$ cat src/rtl/sandbox_cmd_queue.sv
// Host command queue: the host pushes control/data words into a FIFO that is
// dispatched to an engine, and reads back the last engine response with status.
module sandbox_cmd_queue #(
  parameter int DATA_W      = 32,
  parameter int FIFO_DEPTH  = 4,
  parameter int TIMEOUT_CYC = 1024
) (
  input  logic              masterClock,
  input  logic              reset,
  input  logic              dataReceived,
  input  logic [7:0]        control,
  input  logic [DATA_W-1:0] inputData,
  output logic              clearDR,
  output logic              transmitData,
  output logic [7:0]        status,
  output logic [DATA_W-1:0] outputData,
  output logic              engValid,
  output logic [7:0]        engControl,
  output logic [DATA_W-1:0] engData,
  input  logic              engReady,
  input  logic              respValid,
  input  logic [DATA_W-1:0] respData,
  input  logic              respFlag
);

  localparam int AW = $clog2(FIFO_DEPTH);
  localparam int CW = AW + 1;
  localparam int TW = $clog2(TIMEOUT_CYC + 1);
  localparam int EW = DATA_W + 8;

  typedef enum logic [2:0] {
    IDLE,
    TX,
    HOLD,
    CLR,
    WAIT
  } state_t;

  state_t            r_state;
  logic [EW-1:0]     r_mem [FIFO_DEPTH];
  logic [AW-1:0]     r_wr;
  logic [AW-1:0]     r_rd;
  logic [CW-1:0]     r_cnt;
  logic              r_outst;
  logic [TW-1:0]     r_wait;
  logic [DATA_W-1:0] r_resp;
  logic              r_flag;
  logic              r_fresh;
  logic              r_ovf;
  logic              r_tmo;

  logic              w_eng_valid;
  logic              w_pop;
  logic              w_cmd;
  logic              w_push_req;
  logic              w_full;
  logic              w_push;
  logic              w_ovf_new;
  logic              w_clr_flags;
  logic              w_resp;
  logic              w_expire;
  logic [CW-1:0]     w_cnt_nxt;
  logic [EW-1:0]     w_head;

  assign w_head      = r_mem[r_rd];
  assign w_eng_valid = (r_cnt != '0) && !r_outst;
  assign w_pop       = w_eng_valid && engReady;
  assign w_cmd       = (r_state == IDLE) && dataReceived;
  assign w_push_req  = w_cmd && control[0];
  assign w_clr_flags = w_cmd && control[1];
  assign w_full      = (r_cnt == CW'(FIFO_DEPTH));
  // A pop on the same edge frees the slot a full FIFO needs.
  assign w_push      = w_push_req && (!w_full || w_pop);
  assign w_ovf_new   = w_push_req && !w_push;
  assign w_cnt_nxt   = r_cnt + CW'(w_push) - CW'(w_pop);
  assign w_resp      = r_outst && respValid;
  assign w_expire    = r_outst && !respValid &&
                       (r_wait == TW'(TIMEOUT_CYC - 1));

  assign engValid   = w_eng_valid;
  assign engControl = w_eng_valid ? w_head[EW-1:DATA_W] : '0;
  assign engData    = w_eng_valid ? w_head[DATA_W-1:0] : '0;

  always_ff @(posedge masterClock) begin
    if (w_push) begin
      r_mem[r_wr] <= {control, inputData};
    end
  end

  always_ff @(posedge masterClock or posedge reset) begin
    if (reset) begin
      r_state      <= IDLE;
      transmitData <= 1'b0;
      clearDR      <= 1'b0;
      status       <= '0;
      outputData   <= '0;
      r_wr         <= '0;
      r_rd         <= '0;
      r_cnt        <= '0;
      r_outst      <= 1'b0;
      r_wait       <= '0;
      r_resp       <= '0;
      r_flag       <= 1'b0;
      r_fresh      <= 1'b0;
      r_ovf        <= 1'b0;
      r_tmo        <= 1'b0;
    end else begin
      unique case (r_state)
        IDLE: begin
          if (dataReceived) begin
            r_state      <= TX;
            transmitData <= 1'b1;
            status       <= {4'(w_cnt_nxt), r_tmo, r_fresh,
                             r_ovf | w_ovf_new, r_flag};
            outputData   <= control[0] ? '0 : r_resp;
          end
        end
        TX:   r_state <= HOLD;
        HOLD: begin
          r_state <= CLR;
          clearDR <= 1'b1;
        end
        CLR:  r_state <= WAIT;
        WAIT: begin
          if (!dataReceived) begin
            r_state      <= IDLE;
            transmitData <= 1'b0;
            clearDR      <= 1'b0;
          end
        end
        default: r_state <= IDLE;
      endcase

      if (w_push) r_wr <= r_wr + 1'b1;
      if (w_pop)  r_rd <= r_rd + 1'b1;
      r_cnt <= w_cnt_nxt;

      if (w_pop) begin
        r_outst <= 1'b1;
        r_wait  <= '0;
      end else if (r_outst) begin
        if (respValid || w_expire) r_outst <= 1'b0;
        else                       r_wait  <= r_wait + 1'b1;
      end

      if (w_resp) begin
        r_resp <= respData;
        r_flag <= respFlag;
      end

      // New events win over a same-cycle report-and-clear.
      if (w_resp)                          r_fresh <= 1'b1;
      else if (w_cmd && !control[0])       r_fresh <= 1'b0;
      if (w_ovf_new)                       r_ovf   <= 1'b1;
      else if (w_clr_flags)                r_ovf   <= 1'b0;
      if (w_expire)                        r_tmo   <= 1'b1;
      else if (w_clr_flags)                r_tmo   <= 1'b0;
    end
  end

endmodule
$ cat config.mk
export PLATFORM = ihp-sg13g2
export DESIGN_NAME = sandbox_cmd_queue
export DESIGN_NICKNAME = d
export VERILOG_FILES = /design/src/rtl/sandbox_cmd_queue.sv
export SDC_FILE = /design/constraint.sdc
export NUM_CORES = 1
export LEC_CHECK = 0
export BUFFER_PORTS_ARGS = -buffer_cell sg13g2_buf_4
export CAP_MARGIN = 40
export CORE_MARGIN = 20
export CORE_UTILIZATION = 35
export CTS_CLUSTER_SIZE = 4
export DETAILED_ROUTE_END_ITERATION = 16
export GPL_ROUTABILITY_DRIVEN = 1
export GPL_TIMING_DRIVEN = 0
export HOLD_SLACK_MARGIN = 0.03
export PLACE_DENSITY_LB_ADDON = 0.1
export SLEW_MARGIN = 30
export SYNTH_ARGS = -nofsm -noshare
export SYNTH_HDL_FRONTEND = slang
export SYNTH_SLANG_ARGS = --single-unit
$ cat constraint.sdc
create_clock -name masterClock -period 2.5 [get_ports masterClock]
set_input_delay 0.125 -clock masterClock [delete_from_list [all_inputs] [get_ports masterClock]]
set_output_delay 0.125 -clock masterClock [all_outputs]
set_load 0.01 [all_outputs]
$ cat ihp-sg13g2_excerpts/config.mk
# Excerpt of ihp-sg13g2/config.mk
# A value set with ?= is a default, which the design's own settings replace.
export DONT_USE_CELLS += \
sg13g2_lgcp_1 \
sg13g2_sighold \
sg13g2_slgcp_1 \
sg13g2_dfrbp_2
export MIN_ROUTING_LAYER    ?= Metal2
export MAX_ROUTING_LAYER    ?= Metal5
$ cat ihp-sg13g2_excerpts/tech.lef
# Excerpt of ihp-sg13g2/lef/sg13g2_tech.lef
LAYER Metal1
  TYPE ROUTING ;
  DIRECTION HORIZONTAL ;
  PITCH 0.42 ;
  WIDTH 0.16 ;
END Metal1
LAYER Metal2
  TYPE ROUTING ;
  DIRECTION VERTICAL ;
  PITCH 0.48 ;
  WIDTH 0.20 ;
END Metal2
LAYER Metal3
  TYPE ROUTING ;
  DIRECTION HORIZONTAL ;
  PITCH 0.42 ;
  WIDTH 0.20 ;
END Metal3
LAYER Metal4
  TYPE ROUTING ;
  DIRECTION VERTICAL ;
  PITCH 0.48 ;
  WIDTH 0.20 ;
END Metal4
LAYER Metal5
  TYPE ROUTING ;
  DIRECTION HORIZONTAL ;
  PITCH 0.42 ;
  WIDTH 0.20 ;
END Metal5
# Excerpt of ihp-sg13g2/lef/sg13g2_stdcell.lef
SITE CoreSite
  CLASS CORE ;
  SIZE 0.48 BY 3.78 ;
END CoreSite
$ cat ihp-sg13g2_excerpts/setRC.tcl
# Excerpt of ihp-sg13g2/setRC.tcl
# kohm/um and pF/um, for estimates until the routed wires are extracted.
set_layer_rc -layer Metal2 -resistance 2.53519E-03 -capacitance 1.69121E-04
set_layer_rc -layer Metal3 -resistance 1.54329E-03 -capacitance 1.82832E-04
set_layer_rc -layer Metal4 -resistance 6.31424E-04 -capacitance 1.66454E-04
set_layer_rc -layer Metal5 -resistance 6.84051E-04 -capacitance 8.57431E-05
set_wire_rc -signal -resistance 2.07259E-03 -capacitance 1.73072E-04
set_wire_rc -clock -resistance 2.48603E-03 -capacitance 1.44812E-04
$ cat ihp-sg13g2_excerpts/cells.lib
/* An excerpt, not the whole library; the values are those that the flow read. It holds, for a
   selection of cell families, the type with the most instances after synthesis of the first run.
   Some cells of the worst setup path after layout of the first run are included. Some of that
   path's arcs have their delay table, with only the index points near the path's slews and loads.
   Where several tables fit an arc's edges, the slowest sets its delay; tables that set no delay on
   this path are left out. Other cells, attributes and tables are omitted. */
/* ihp-sg13g2/lib/sg13g2_stdcell_typ_1p20V_25C.lib */
library (sg13g2_stdcell_typ_1p20V_25C) {
  delay_model : table_lookup;
  capacitive_load_unit (1,pf);
  leakage_power_unit : "1pW";
  time_unit : "1ns";
  voltage_unit : "1V";
  input_threshold_pct_fall : 50;
  input_threshold_pct_rise : 50;
  nom_temperature : 25;
  nom_voltage : 1.2;
  output_threshold_pct_fall : 50;
  output_threshold_pct_rise : 50;
  slew_lower_threshold_pct_fall : 20;
  slew_lower_threshold_pct_rise : 20;
  slew_upper_threshold_pct_fall : 80;
  slew_upper_threshold_pct_rise : 80;
  operating_conditions (sg13g2_stdcell_typ_1p20V_25C) {
    process : 1;
    temperature : 25;
    voltage : 1.2;
  }
  lu_table_template (TIMING_DELAY_7x7ds1) {
    variable_1 : input_net_transition;
    variable_2 : total_output_net_capacitance;
  }
  cell (sg13g2_and2_1) {
    area : 9.072;
    pin (X) {
      direction : "output";
      function : "(A*B)";
      max_capacitance : 0.3;
      timing () {
        related_pin : "B";
        timing_sense : positive_unate;
        timing_type : combinational;
        cell_fall (TIMING_DELAY_7x7ds1) {
          index_1 ("0.0186, 0.0966");
          index_2 ("0.001, 0.0234");
          values ( \
            "0.0614448, 0.117965", \
            "0.0973659, 0.155017" \
          );
        }
      }
    }
    pin (A) {
      direction : "input";
      capacitance : 0.00254256;
    }
    pin (B) {
      direction : "input";
      capacitance : 0.00253612;
    }
  }
  cell (sg13g2_buf_1) {
    area : 7.2576;
    pin (X) {
      direction : "output";
      function : "A";
      max_capacitance : 0.3;
      timing () {
        related_pin : "A";
        timing_sense : positive_unate;
        timing_type : combinational;
        cell_rise (TIMING_DELAY_7x7ds1) {
          index_1 ("0.0186, 0.0966, 0.174, 0.3294");
          index_2 ("0.001, 0.0234, 0.039, 0.0648, 0.108, 0.18");
          values ( \
            "0.0497009, 0.115315, 0.158891, 0.230819, 0.350969, 0.551218", \
            "0.0829743, 0.149228, 0.192875, 0.26469, 0.385024, 0.585176", \
            "0.103788, 0.170779, 0.214343, 0.286279, 0.406452, 0.606907", \
            "0.132908, 0.202704, 0.246186, 0.317797, 0.437829, 0.63809" \
          );
        }
      }
    }
    pin (A) {
      direction : "input";
      capacitance : 0.00226339;
    }
  }
  cell (sg13g2_buf_4) {
    area : 14.5152;
    pin (X) {
      direction : "output";
      function : "A";
      max_capacitance : 1.2;
      timing () {
        related_pin : "A";
        timing_sense : positive_unate;
        timing_type : combinational;
        cell_fall (TIMING_DELAY_7x7ds1) {
          index_1 ("0.0186, 0.0966");
          index_2 ("0.001, 0.0936");
          values ( \
            "0.0624446, 0.126646", \
            "0.0998451, 0.165055" \
          );
        }
      }
    }
    pin (A) {
      direction : "input";
      capacitance : 0.00370215;
    }
  }
  cell (sg13g2_dfrbpq_1) {
    area : 48.9888;
    cell_leakage_power : 510.516;
    pin (Q) {
      direction : "output";
      function : "IQ";
      max_capacitance : 0.3;
      timing () {
        related_pin : "CLK";
        timing_sense : non_unate;
        timing_type : rising_edge;
        cell_rise (TIMING_DELAY_7x7ds1) {
          index_1 ("0.0186, 0.0966, 0.174");
          index_2 ("0.001, 0.0234");
          values ( \
            "0.156312, 0.221556", \
            "0.193883, 0.259702", \
            "0.219552, 0.28525" \
          );
        }
      }
    }
    pin (CLK) {
      direction : "input";
      capacitance : 0.00276968;
    }
    pin (D) {
      direction : "input";
      capacitance : 0.00141962;
    }
    pin (RESET_B) {
      direction : "input";
      capacitance : 0.00508666;
    }
    ff (IQ,IQN) {
      clear : "RESET_B'";
      clocked_on : "CLK";
      next_state : "D";
    }
  }
  cell (sg13g2_mux2_1) {
    area : 18.144;
    cell_leakage_power : 246.339;
    pin (X) {
      direction : "output";
      function : "(!S*A0)+(S*A1)";
      max_capacitance : 0.3;
    }
    pin (A0) {
      direction : "input";
      capacitance : 0.00278055;
    }
    pin (A1) {
      direction : "input";
      capacitance : 0.00288461;
    }
    pin (S) {
      direction : "input";
      capacitance : 0.00505031;
    }
  }
  cell (sg13g2_mux4_1) {
    area : 38.1024;
    pin (X) {
      direction : "output";
      function : "(A0*(!S0*!S1))+(A1*(S0*!S1))+(A2*(!S0*S1))+(A3*(S0*S1))";
      max_capacitance : 0.3;
      timing () {
        related_pin : "S0";
        timing_sense : negative_unate;
        timing_type : combinational;
        when : "(A2 * !A3 * S1)";
        cell_fall (TIMING_DELAY_7x7ds1) {
          index_1 ("0.3294, 0.6408");
          index_2 ("0.001, 0.0234");
          values ( \
            "0.296848, 0.377372", \
            "0.352369, 0.433161" \
          );
        }
      }
    }
    pin (A0) {
      direction : "input";
      capacitance : 0.0027824;
    }
    pin (A1) {
      direction : "input";
      capacitance : 0.00275974;
    }
    pin (A2) {
      direction : "input";
      capacitance : 0.00278105;
    }
    pin (A3) {
      direction : "input";
      capacitance : 0.00284281;
    }
    pin (S0) {
      direction : "input";
      capacitance : 0.00824878;
    }
    pin (S1) {
      direction : "input";
      capacitance : 0.00501805;
    }
  }
  cell (sg13g2_nand2_1) {
    area : 7.2576;
    cell_leakage_power : 81.2456;
    pin (Y) {
      direction : "output";
      function : "!(A*B)";
      max_capacitance : 0.3;
    }
    pin (A) {
      direction : "input";
      capacitance : 0.00288593;
    }
    pin (B) {
      direction : "input";
      capacitance : 0.00297812;
    }
  }
  cell (sg13g2_o21ai_1) {
    area : 9.072;
    cell_leakage_power : 126.64;
    pin (Y) {
      direction : "output";
      function : "!((A1+A2)*B1)";
      max_capacitance : 0.3;
    }
    pin (A1) {
      direction : "input";
      capacitance : 0.00337155;
    }
    pin (A2) {
      direction : "input";
      capacitance : 0.0033406;
    }
    pin (B1) {
      direction : "input";
      capacitance : 0.00320963;
    }
  }
}
* Use of the excerpt's cells after synthesis of the first run
Instances and area:
- dfrbpq_1 | count 259, total area 12688.1 um2
- mux2_1 | count 198, total area 3592.5 um2
- nand2_1 | count 79, total area 573.4 um2
- o21ai_1 | count 51, total area 462.7 um2
- and2_1 | count 44, total area 399.2 um2
- mux4_1 | count 40, total area 1524.1 um2
- buf_1 | count 37, total area 268.5 um2
- buf_4 | count 15, total area 217.7 um2
- types not in the excerpt (24) | count 133, total area 1375.3 um2
- total | count 856, total area 21101.4 um2

* Cell delays on the worst setup path of the routed design of the first run
Loads are pin plus wire capacitance. Wire resistance can move a delay away from a plain table lookup.
Start of the path: kind reg2out, launch clock arrival 0.3860 ns
Arc by arc:
- dfrbpq_1 | arc CLK -> Q, transitions rise -> rise, input wire delay 0.0000 ns, slew at the input 0.0194 ns, fanout 1, load capacitance 0.0024 pF, cell delay 0.1609 ns
- buf_1 | arc A -> X, transitions rise -> rise, input wire delay 0.0000 ns, slew at the input 0.0224 ns, fanout 6, load capacitance 0.0668 pF, cell delay 0.2370 ns
- buf_1 | arc A -> X, transitions rise -> rise, input wire delay 0.0023 ns, slew at the input 0.2759 ns, fanout 3, load capacitance 0.0359 pF, cell delay 0.2263 ns
- buf_1 | arc A -> X, transitions rise -> rise, input wire delay 0.0003 ns, slew at the input 0.1527 ns, fanout 8, load capacitance 0.1088 pF, cell delay 0.4008 ns
- mux4_1 | arc S0 -> X, transitions rise -> fall, input wire delay 0.0006 ns, slew at the input 0.4444 ns, fanout 1, load capacitance 0.0031 pF, cell delay 0.3248 ns
- and2_1 | arc B -> X, transitions fall -> fall, input wire delay 0.0000 ns, slew at the input 0.0474 ns, fanout 1, load capacitance 0.0211 pF, cell delay 0.1253 ns
- buf_4 | arc A -> X, transitions fall -> fall, input wire delay 0.0007 ns, slew at the input 0.0757 ns, fanout 1, load capacitance 0.0127 pF, cell delay 0.0980 ns
End of the path: data arrival time 1.9630 ns, required time 2.3750 ns, path slack 0.4120 ns

==> results of run 1 <==
-- metal layers --
metal   part of all wire, %  GRT usage, %  vias to the layer above
Metal1                    -             -                     4218
Metal2                   53          16.4                     3461
Metal3                   46          11.4                       41
Metal4                 0.94       0.00531                        0
Metal5                    0             0                        -
-- synth_stat cells --
| cell type | number |
|---|---|
| dfrbpq_1 | 259 |
| mux2_1 | 198 |
| nand2_1 | 79 |
| o21ai_1 | 51 |
| and2_1 | 44 |
| mux4_1 | 40 |
| buf_1 | 37 |
| nor2_1 | 20 |
| buf_4 | 15 |
| a21oi_1 | 13 |
| inv_1 | 11 |
| nand2b_1 | 10 |
| nand3_1 | 9 |
| nor3_1 | 9 |
| buf_8 | 8 |
| xnor2_1 | 7 |
| or2_1 | 6 |
| and3_1 | 5 |
| buf_2 | 5 |
| nand4_1 | 5 |
| nor2b_1 | 5 |
| or3_1 | 4 |
| a221oi_1 | 3 |
| nor4_1 | 3 |
| a21o_1 | 2 |
| nor3_2 | 2 |
| a22oi_1 | 1 |
| and4_1 | 1 |
| inv_2 | 1 |
| nand3b_1 | 1 |
| tiehi | 1 |
| tielo | 1 |
-- kinds of logic (layout without fill, tap and decap cells) --
| group | after synthesis | after routing | share of synthesized area, % |
|---|---|---|---|
| compound gates | 70 | 70 | 3.13 |
| buf+inv | 77 | 471 | 3.73 |
| simple gates | 203 | 203 | 8.21 |
| mux | 238 | 238 | 24.2 |
| other cells | 2 | 161 | 0.0688 |
| xor+xnor | 7 | 7 | 0.482 |
| flops | 259 | 259 | 60.1 |
-- sequential cells by signal (all words and copies together) (netlist names) --
register,cells
r_mem,160
outputData,32
r_resp,32
r_wait,11
status,7
r_cnt,3
r_state,3
r_rd,2
r_wr,2
clearDR,1
r_flag,1
r_fresh,1
r_outst,1
r_ovf,1
r_tmo,1
transmitData,1
-- worst max-delay path, delay by kind of cell (launching register included) --
| family | cells | cell delay, ns |
|---|---|---|
| buf+inv | 4 | 0.97 |
| flops | 1 | 0.16 |
| mux | 1 | 0.32 |
| simple gates | 1 | 0.13 |
-- final timing paths --
kind                               from  cells past startpoint           end  slack (ns)
max                             r_rd[0]                      6   engData[11]        0.41
min                          control[0]                      4     status[5]        0.06
max reg2reg                  r_state[0]                     11  r_mem[1][33]        0.73
min reg2reg                r_mem[3][32]                      1  r_mem[3][32]        0.28
max in group asynchronous         reset                      5     r_wait[9]        1.64
min in group asynchronous         reset                      3     status[1]        0.19
-- area by class of cell --
cell class              instances  area (µm²)  share of cell area (%)
plain buffers                  65         720                    2.35
clock inverters                 1        5.44                  0.0178
inverters                      12        67.1                   0.219
multi-input cells             518        7610                    24.9
clock buffers                  97        4380                    14.3
flip-flops and latches        259       12700                    41.5
repair buffers                296        3950                    12.9
tie cells                     161        1170                    3.82
-- timing repair --
item | 4_1_cts | 5_1_grt
setup endpoints to repair | 0 | 0
endpoints found under the hold margin | 193 | 0
hold buffers | 73 | 0
-- power groups by stage --
| stage | Sequential, µW | Combinational, µW | Clock, µW |
|---|---|---|---|
| floorplan | 8480 | 2740 | 0 |
| global placement | 8650 | 4020 | 0 |
| detailed placement | 8630 | 4160 | 0 |
| CTS | 8600 | 4260 | 7520 |
| global route | 8720 | 4550 | 7720 |
| finish | 8580 | 4160 | 7440 |
-- cells in the final DEF (no fill, tap or decap), types with 10 or more instances in the layout --
cell type | synthesis | routed
dfrbpq_1 | 259 | 259
tiehi | 1 | 160
o21ai_1 | 51 | 51
mux4_1 | 40 | 40
inv_1 | 11 | 12
buf_4 | 15 | 172
and2_1 | 44 | 44
dlygate4sd3_1 | 0 | 73
a21oi_1 | 13 | 13
nand2_1 | 79 | 79
buf_16 | 0 | 96
buf_1 | 37 | 103
nor2_1 | 20 | 20
mux2_1 | 198 | 198
nand2b_1 | 10 | 10
-- stage by stage --
| step | TNS, ns | instance area, µm² |
|---|---|---|
| floorplan | 0 | 22300 |
| global placement | -33.58 | 24500 |
| detailed placement | 0 | 25000 |
| CTS | 0 | 30600 |
| global route | 0 | 30600 |
| finish | 0 | 30600 |
==> results.toml, run 1 <==
[outcome]
status = "complete, but fails checks"
violations = "max-fanout violations"

[synth]
ys_warn_count = 1
ys_ff_latch = 259
synthCells = 856
synth_top_area_share_pct = 60.1
yosysTopAreaCell = "dfrbpq_1"
synth_area_leaders = "dfrbpq_1 (60%), mux2_1 (17%), mux4_1 (7.2%), nand2_1 (2.7%), o21ai_1 (2.2%)"
syn-cell-area_um2 = 21100
synth.avg_cell_area_um2 = 24.7
seq_area_frac_synth_pct = 60.1
ys_types = 32

[pwr]
seqPwrFrac_pct = 42.5
power.total_uw = 20200
p_int_uw = 16200
p_clk_share_pct = 36.9
powerDensity_nw_per_um2 = 660
pwr-share-comb_pct = 20.6
sw_frac_of_total_pct = 19.9
ir_drop_mv = 13.8
p_switching_uw = 4010
p_leak_uw = 2.10

[layout]
drive_gt1_share_pct = 20.2
nNetsFinal = 1473
n_fill_cell = 3096
fin_cells = 1409
final_util_pct = 51.6
synthToLayoutAreaGrowth_pct = 45.0
diodes = 0

[critical_path]
worstSetupPathType = "reg -> out"
crit_path_end_kind = "output port"
cp_max_fo = 8
cp.required_ns = 2.38
worst_path_largest_cell_delay_ns = 0.40
worstSetupStartpointType = "flop"
crit_chain = "buf_1 > buf_1 > buf_1 > mux4_1 > and2_1 > buf_4"
worst_path_most_repeated_cell = "buf_1"
cp.arrival_ns = 1.96
cp_slowest_cell = "buf_1"

[clock_network]
clkTransAtPathRegs_ns = 0.02
cts.path.max_buffers = 3
cts_made_buffers = 82
cts_tree = "built"
htree_levels = 4
insertion_delay_ns = 0.40
cts_resized = 0
postCtsSetupBuffers = 0
cts_sinks = 259
clockRootBuffer = "buf_8"

[place]
routabilityCongestion = 0.512
dp_slack_ns = 0.466
port_buffers = 157
dp_cells = 1238
hpwl_um = 30400

[timing]
slew_violations = 0
fin_crit_sh_pct = 83.5
min_period_ns = 2.09
worst_pin_slew_ns = 0.449
setup_viol = 0
fin_skew_ns = 0.00849
max_freq_ghz = 0.479
rsz0062_at_grt = "false"
drv_fanout = 1
whs_ns = 0.0556
final-hold-violation-count = 0
max_slew_margin_pct = 82.1
worst_slack_ns = 0.412

[floorplan]
io_pins = 161
die-area_um2 = 81500
die_w_um = 286
start_util_pct = 35.6
design.core.area_um2 = 59300
die_h_um = 286
nWellTaps = 0
rows = 64

[grt]
grt_max_degree = 17
grt_usage_pct = 6.82
grt_pass1_vias = 8787
grt_antenna_before_repair = 0
grt_pass1_wl_um = 63600
globalRouteOverflowTotal = 0

[route]
wl_um = 41800
metal4_wirelength_um = 391
vias_per_cell = 5.48
first_pass_iters = 4
drt_iter0_drc = 174
avgRoutedWirePerCell_um = 29.7
wl_metal3_um = 19100
ant_nets = 0
drc = 0
vias = 7720
metal2Wirelength_um = 22300

[worst_hold_path]
worstHoldPathType = "in -> reg"

[flow_run]
drv_cap = 0
No activity file was read; power rests on OpenSTA's default activity.
==> run 2: changes to the inputs <==
clock period = 1.8 ns   (was 2.5 ns; I/O delays follow)
==> run 2 against run 1 <==
Compared with the run above:
- the run still ends with max-fanout violations unresolved
- sequential power is 39% higher
- critical path depth is 5 higher
- hold slack improved by 0.035 ns
- power grew 39%
- worst setup slack got worse by 0.29 ns
- utilization is 0.28 points higher
- largest power group unchanged
- highest routed layer unchanged
==> results.toml, run 2 (synthesized netlist as in run 1, its figures left out) <==
[critical_path]
cp.required_ns = 2.07
rrSetupSlack_ns = 0.12
path_buf_inv = 7
cp.arrival_ns = 1.95
crit_chain = "buf_4 > or2_1 > buf_4 > nor2_1 > buf_2 > buf_2 > nand4_1 > buf_2 > buf_4 > buf_1 > mux2_1"
cp_slowest_cell = "buf_1"
worstSetupStartpointType = "flop"
timing.rr.start = "r_state[0]"
crit_path_end_kind = "flop"
worst_path_largest_cell_delay_ns = 0.20
cp_top_family = "buffers and inverters"
worstSetupPathType = "reg -> reg"
cp_max_fo = 8
r2r_end = "r_mem[1][9]"
r2r_cells = 11

[layout]
fin_cells = 1416
final_common_cell = "dfrbpq_1"
layout_common_cells = "dfrbpq_1 (259), mux2_1 (198), buf_4 (178)"
synthToLayoutAreaGrowth_pct = 45.8
largest_register = "r_mem"
nNetsFinal = 1480
top_regs = "r_mem x160, outputData x32, r_resp x32"
largest_reg_flops = 160
diodes = 0
drive_gt1_share_pct = 21.5

[route]
ant_nets = 0
drt_iter0_drc = 245
avgRoutedWirePerCell_um = 29.6
vias_per_cell = 5.45
metal2Wirelength_um = 22900
wl_metal3_um = 18700
first_pass_iters = 4
drc = 0
vias = 7723
metal4_wirelength_um = 318
wl_um = 41900

[grt]
globalRouteOverflowTotal = 0
grt_max_degree = 17
grt_pass1_wl_um = 64000
grt_pass1_vias = 8782
grt_antenna_before_repair = 0
grt_usage_pct = 6.86

[clock_network]
cts.path.max_buffers = 3
clkTransAtPathRegs_ns = 0.02
cts_tree = "built"
htree_levels = 4
cts_made_buffers = 82
clockRootBuffer = "buf_8"
insertion_delay_ns = 0.39
cts_sinks = 259

[place]
hpwl_um = 30900
port_buffers = 157
routabilityCongestion = 0.509
dp_cells = 1240

[timing]
max_freq_ghz = 0.594
fin_skew_ns = 0.00629
fin_tns_setup_ns = 0
min_period_ns = 1.68
final-hold-violation-count = 0
drv_fanout = 1
worst_pin_slew_ns = 0.310
fin_crit_sh_pct = 93.5
setup_viol = 0
max_slew_margin_pct = 87.6
rsz0062_at_grt = "false"
slew_violations = 0

[worst_hold_path]
min-delay-start = "control[0]"
worstHoldPathType = "in -> reg"
min_to = "status[5]"
worstHoldPathCells = 5

[floorplan]
die_w_um = 286
io_pins = 161
die-area_um2 = 81500
rows = 64
die_h_um = 286
start_util_pct = 35.6
nWellTaps = 0
design.core.area_um2 = 59300

[outcome]
status = "complete, but fails checks"
violations = "max-fanout violations"

[pwr]
powerDensity_nw_per_um2 = 914
pwr-share-comb_pct = 20.8
p_int_uw = 22500
power.total_uw = 28100
p_clk_share_pct = 36.8
seqPwrFrac_pct = 42.4
ir_drop_mv = 7.04
p_leak_uw = 2.10
p_switching_uw = 5590
sw_frac_of_total_pct = 19.9

[flow_run]
drv_cap = 0
## run 2: cell types whose count changed in the layout (fill, tap and decap cells not counted)
cell / delta
buf_2: +10
buf_1: -13
inv_1: -1
inv_2: +1
buf_8: +2
dlygate4sd3_1: +2
nor2_1: -1
buf_4: +6
nor2_2: +1
## run 2: repair_timing
item	CTS	global route
hold buffers	75	0
hold endpoints to repair	197	0
gates resized for setup	14	9
setup buffers	1	3
setup endpoints to repair	51	73
pin swaps	1	1
cloned	0	0
## run 2: how the worst max path moves through the flow
stage / startpoint / to / slack [ns] / cells past startpoint
floorplan: r_state[0] / r_mem[0][0] / 0.55 / 8
global placement: reset / r_rd[1] / 0.16 / 2
detailed placement: control[0] / r_mem[0][28] / -0.21 / 10
CTS: r_state[0] / r_mem[0][34] / 0.004 / 9
global route: r_state[0] / r_mem[1][9] / 0.0007 / 11
finish: r_state[0] / r_mem[1][9] / 0.12 / 11
## run 2: layout make-up
cell class | count | area [µm²]
repair buffers | 304 | 4120
tie cells | 161 | 1170
multi-input cells | 518 | 7620
plain buffers | 64 | 715
inverters | 12 | 68.9
clock inverters | 1 | 5.44
fillers | 3088 | 28600
clock buffers | 97 | 4380
flip-flops and latches | 259 | 12700
## run 2: per-layer routing
layer | vias to the layer above | share of wire, % | track usage (%)
Metal5 | - | 0 | 0
Metal4 | 0 | 0.76 | 0.0743
Metal3 | 48 | 45 | 11.1
Metal2 | 3453 | 55 | 16.8
Metal1 | 4222 | - | -
## run 2: worst reg2reg max path, delay by kind of cell (launching register included)
kind          cells  stage delay [ns]
mux               1             0.19
simple gates      3             0.30
buf+inv           7             0.90
flops             1             0.17
## run 2: stage by stage
step	setup WS (ns)	instance area, µm²	hold WS [ns]	util (%)
3_3_place_gp	0.160	24500	0.271	41.3
5_1_grt	0.000665	30800	0.110	51.8
3_5_place_dp	-0.214	25000	0.274	42.2
2_1_floorplan	0.547	22300	0.219	-
4_1_cts	0.00397	30700	0.0654	51.7
6_report	0.118	30800	0.0902	51.8
## run 2: power by group through the flow
| stage | Combinational [µW] | Clock, µW | Sequential, µW |
|---|---|---|---|
| final | 5850 | 10300 | 11900 |
| after global routing | 6400 | 10700 | 12100 |
| after CTS | 5950 | 10400 | 12000 |
| after detailed placement | 5780 | 0 | 12000 |
| after global placement | 5580 | 0 | 12000 |
| after floorplan | 3810 | 0 | 11800 |
==> run 3: changes to the inputs <==
CORE_UTILIZATION = 40   (was 35)
==> run 3 against run 2 <==
Compared with the run above:
- the run still ends with max-fanout violations unresolved
- clock skew fell by 0.0013 ns
- fmax is 0.47% higher
- critical path depth is the same
- combinational power about the same
- via count is 0.91% higher
- first-iteration DRC count shrank 12%
- sequential cell count unchanged
- utilization grew 7.2 points
==> results.toml, run 3 (synthesized netlist as in run 1, its figures left out) <==
[layout]
n_fill_cell = 2509
layout_common_cells = "dfrbpq_1 (259), mux2_1 (198), buf_4 (177)"
largest_register = "r_mem"
seqCellArea_um2 = 12700
fin_cells = 1415
largest_reg_flops = 160
drive_gt1_share_pct = 21.6
synthToLayoutAreaGrowth_pct = 45.7
multiInputGateArea_um2 = 7620
nNetsFinal = 1479
top_regs = "r_mem x160, outputData x32, r_resp x32"
diodes = 0
final_common_cell = "dfrbpq_1"

[clock_network]
htree_levels = 4
cts.path.max_buffers = 3
cts_tree = "built"
cts_sinks = 259
insertion_delay_ns = 0.39
cts_made_buffers = 82
clkTransAtPathRegs_ns = 0.02
clockRootBuffer = "buf_8"

[critical_path]
path_depth = 11
cp.required_ns = 2.07
cp_slowest_cell = "buf_1"
timing.rr.start = "r_state[0]"
worstSetupPathType = "reg -> reg"
crit_chain = "buf_4 > or2_1 > buf_4 > nor2_1 > buf_2 > buf_2 > nand4_1 > buf_2 > buf_4 > buf_1 > mux2_1"
worst_path_largest_cell_delay_ns = 0.21
worstSetupStartpointType = "flop"
cp_top_family = "buffers and inverters"
cp-startpoint = "r_state[0]"
cp.arrival_ns = 1.94
path_buf_inv = 7
crit_path_end_kind = "flop"
r2r_cells = 11
endpoint = "r_mem[1][1]"
r2r_end = "r_mem[1][1]"
rrSetupSlack_ns = 0.13
cp_max_fo = 8

[floorplan]
die_w_um = 270
start_util_pct = 40.6
die_h_um = 270
io_pins = 161
design.core.area_um2 = 52000
rows = 60
nWellTaps = 0
die-area_um2 = 72700

[grt]
grt_pass1_vias = 8804
grt_antenna_before_repair = 0
grt_pass1_wl_um = 62900
grt_max_degree = 17
grt_usage_pct = 7.50
globalRouteOverflowTotal = 0

[outcome]
violations = "max-fanout violations"
status = "complete, but fails checks"

[timing]
max_slew_margin_pct = 87.5
rsz0062_at_grt = "false"
final-hold-violation-count = 0
min_period_ns = 1.67
fin_skew_ns = 0.00497
setup_viol = 0
drv_fanout = 1
worst_pin_slew_ns = 0.313
fin_crit_sh_pct = 93.0
fin_tns_setup_ns = 0
slew_violations = 0
worst_slack_ns = 0.125
max_freq_ghz = 0.597

[place]
routabilityCongestion = 0.523
hpwl_um = 30000
port_buffers = 157
dp_cells = 1240
dp_slack_ns = -0.229

[pwr]
sw_frac_of_total_pct = 19.8
seqPwrFrac_pct = 42.5
pwr-share-comb_pct = 20.8
ir_drop_mv = 19.4
p_clk_share_pct = 36.7
p_leak_uw = 1.65
powerDensity_nw_per_um2 = 914
p_switching_uw = 5570
p_int_uw = 22500

[route]
drc = 0
drt_iter0_drc = 215
avgRoutedWirePerCell_um = 29.0
first_pass_iters = 4
vias_per_cell = 5.51
ant_nets = 0
wl_um = 41000
vias = 7793

[worst_hold_path]
worstHoldPathType = "in -> async"

[flow_run]
drv_cap = 0
[run 3: changes by cell type in the layout (fill, tap and decap cells not counted)]
| cell | change |
|---|---|
| buf_8 | -1 |
| nor3_2 | +1 |
| nor3_1 | -1 |
| buf_2 | +1 |
| buf_4 | -1 |
[run 3: timing repair]
action | CTS | global route
pin swaps | 1 | 1
setup buffers | 1 | 2
gates resized for setup | 13 | 10
hold buffers | 75 | 0
endpoints found under the setup margin | 36 | 102
hold endpoints to repair | 197 | 0
[run 3: power by group through the flow]
stage                     registers (µW)  logic (µW)  clock network (µW)
after floorplan                    11800        3810                   0
after global placement             12000        5540                   0
after detailed placement           12000        5760                   0
after CTS                          12000        5970               10400
after global routing               12100        6360               10700
final                              11900        5850               10300
[run 3: metrics by stage]
stage               instance area (µm²)  utilization, %  total power, µW  hold WS, ns
floorplan                         22300               -            15600        0.219
global placement                  24500            47.2            17500        0.272
detailed placement                25000            48.1            17800        0.272
CTS                               30700            59.0            28300       0.0438
global route                      30700            59.1            29200       0.0495
finish                            30700            59.1            28100       0.0803
[run 3: final cells by class]
cell class / instances / share of cell area (%)
repair buffers: 303 / 13.3
flip-flops and latches: 259 / 41.3
inverters: 12 / 0.224
clock buffers: 97 / 14.2
plain buffers: 64 / 2.34
tie cells: 161 / 3.80
multi-input cells: 518 / 24.8
clock inverters: 1 / 0.0177
[run 3: per-layer routing]
layer / vias up / track usage [%] / routed length, µm
Metal5: - / 0 / 0
Metal4: 0 / 0 / 424
Metal3: 56 / 12.3 / 18700
Metal2: 3506 / 18.2 / 21900
Metal1: 4231 / - / -
[run 3: tightest hold or removal path: stages]
cell	delay, ns
buf_4	0.06
inv_2	0.03
buf_1	0.15
[run 3: worst min-delay path by stage]
stage / slack, ns / end / start / cells past startpoint
4_1_cts: 0.04 / r_resp[27] / reset / 3
3_3_place_gp: 0.27 / r_wr[0] / r_wr[0] / 1
3_5_place_dp: 0.27 / r_wr[0] / r_wr[0] / 1
5_1_grt: 0.05 / r_resp[27] / reset / 3
2_1_floorplan: 0.22 / r_mem[0][29] / inputData[29] / 1
6_report: 0.08 / r_resp[27] / reset / 3
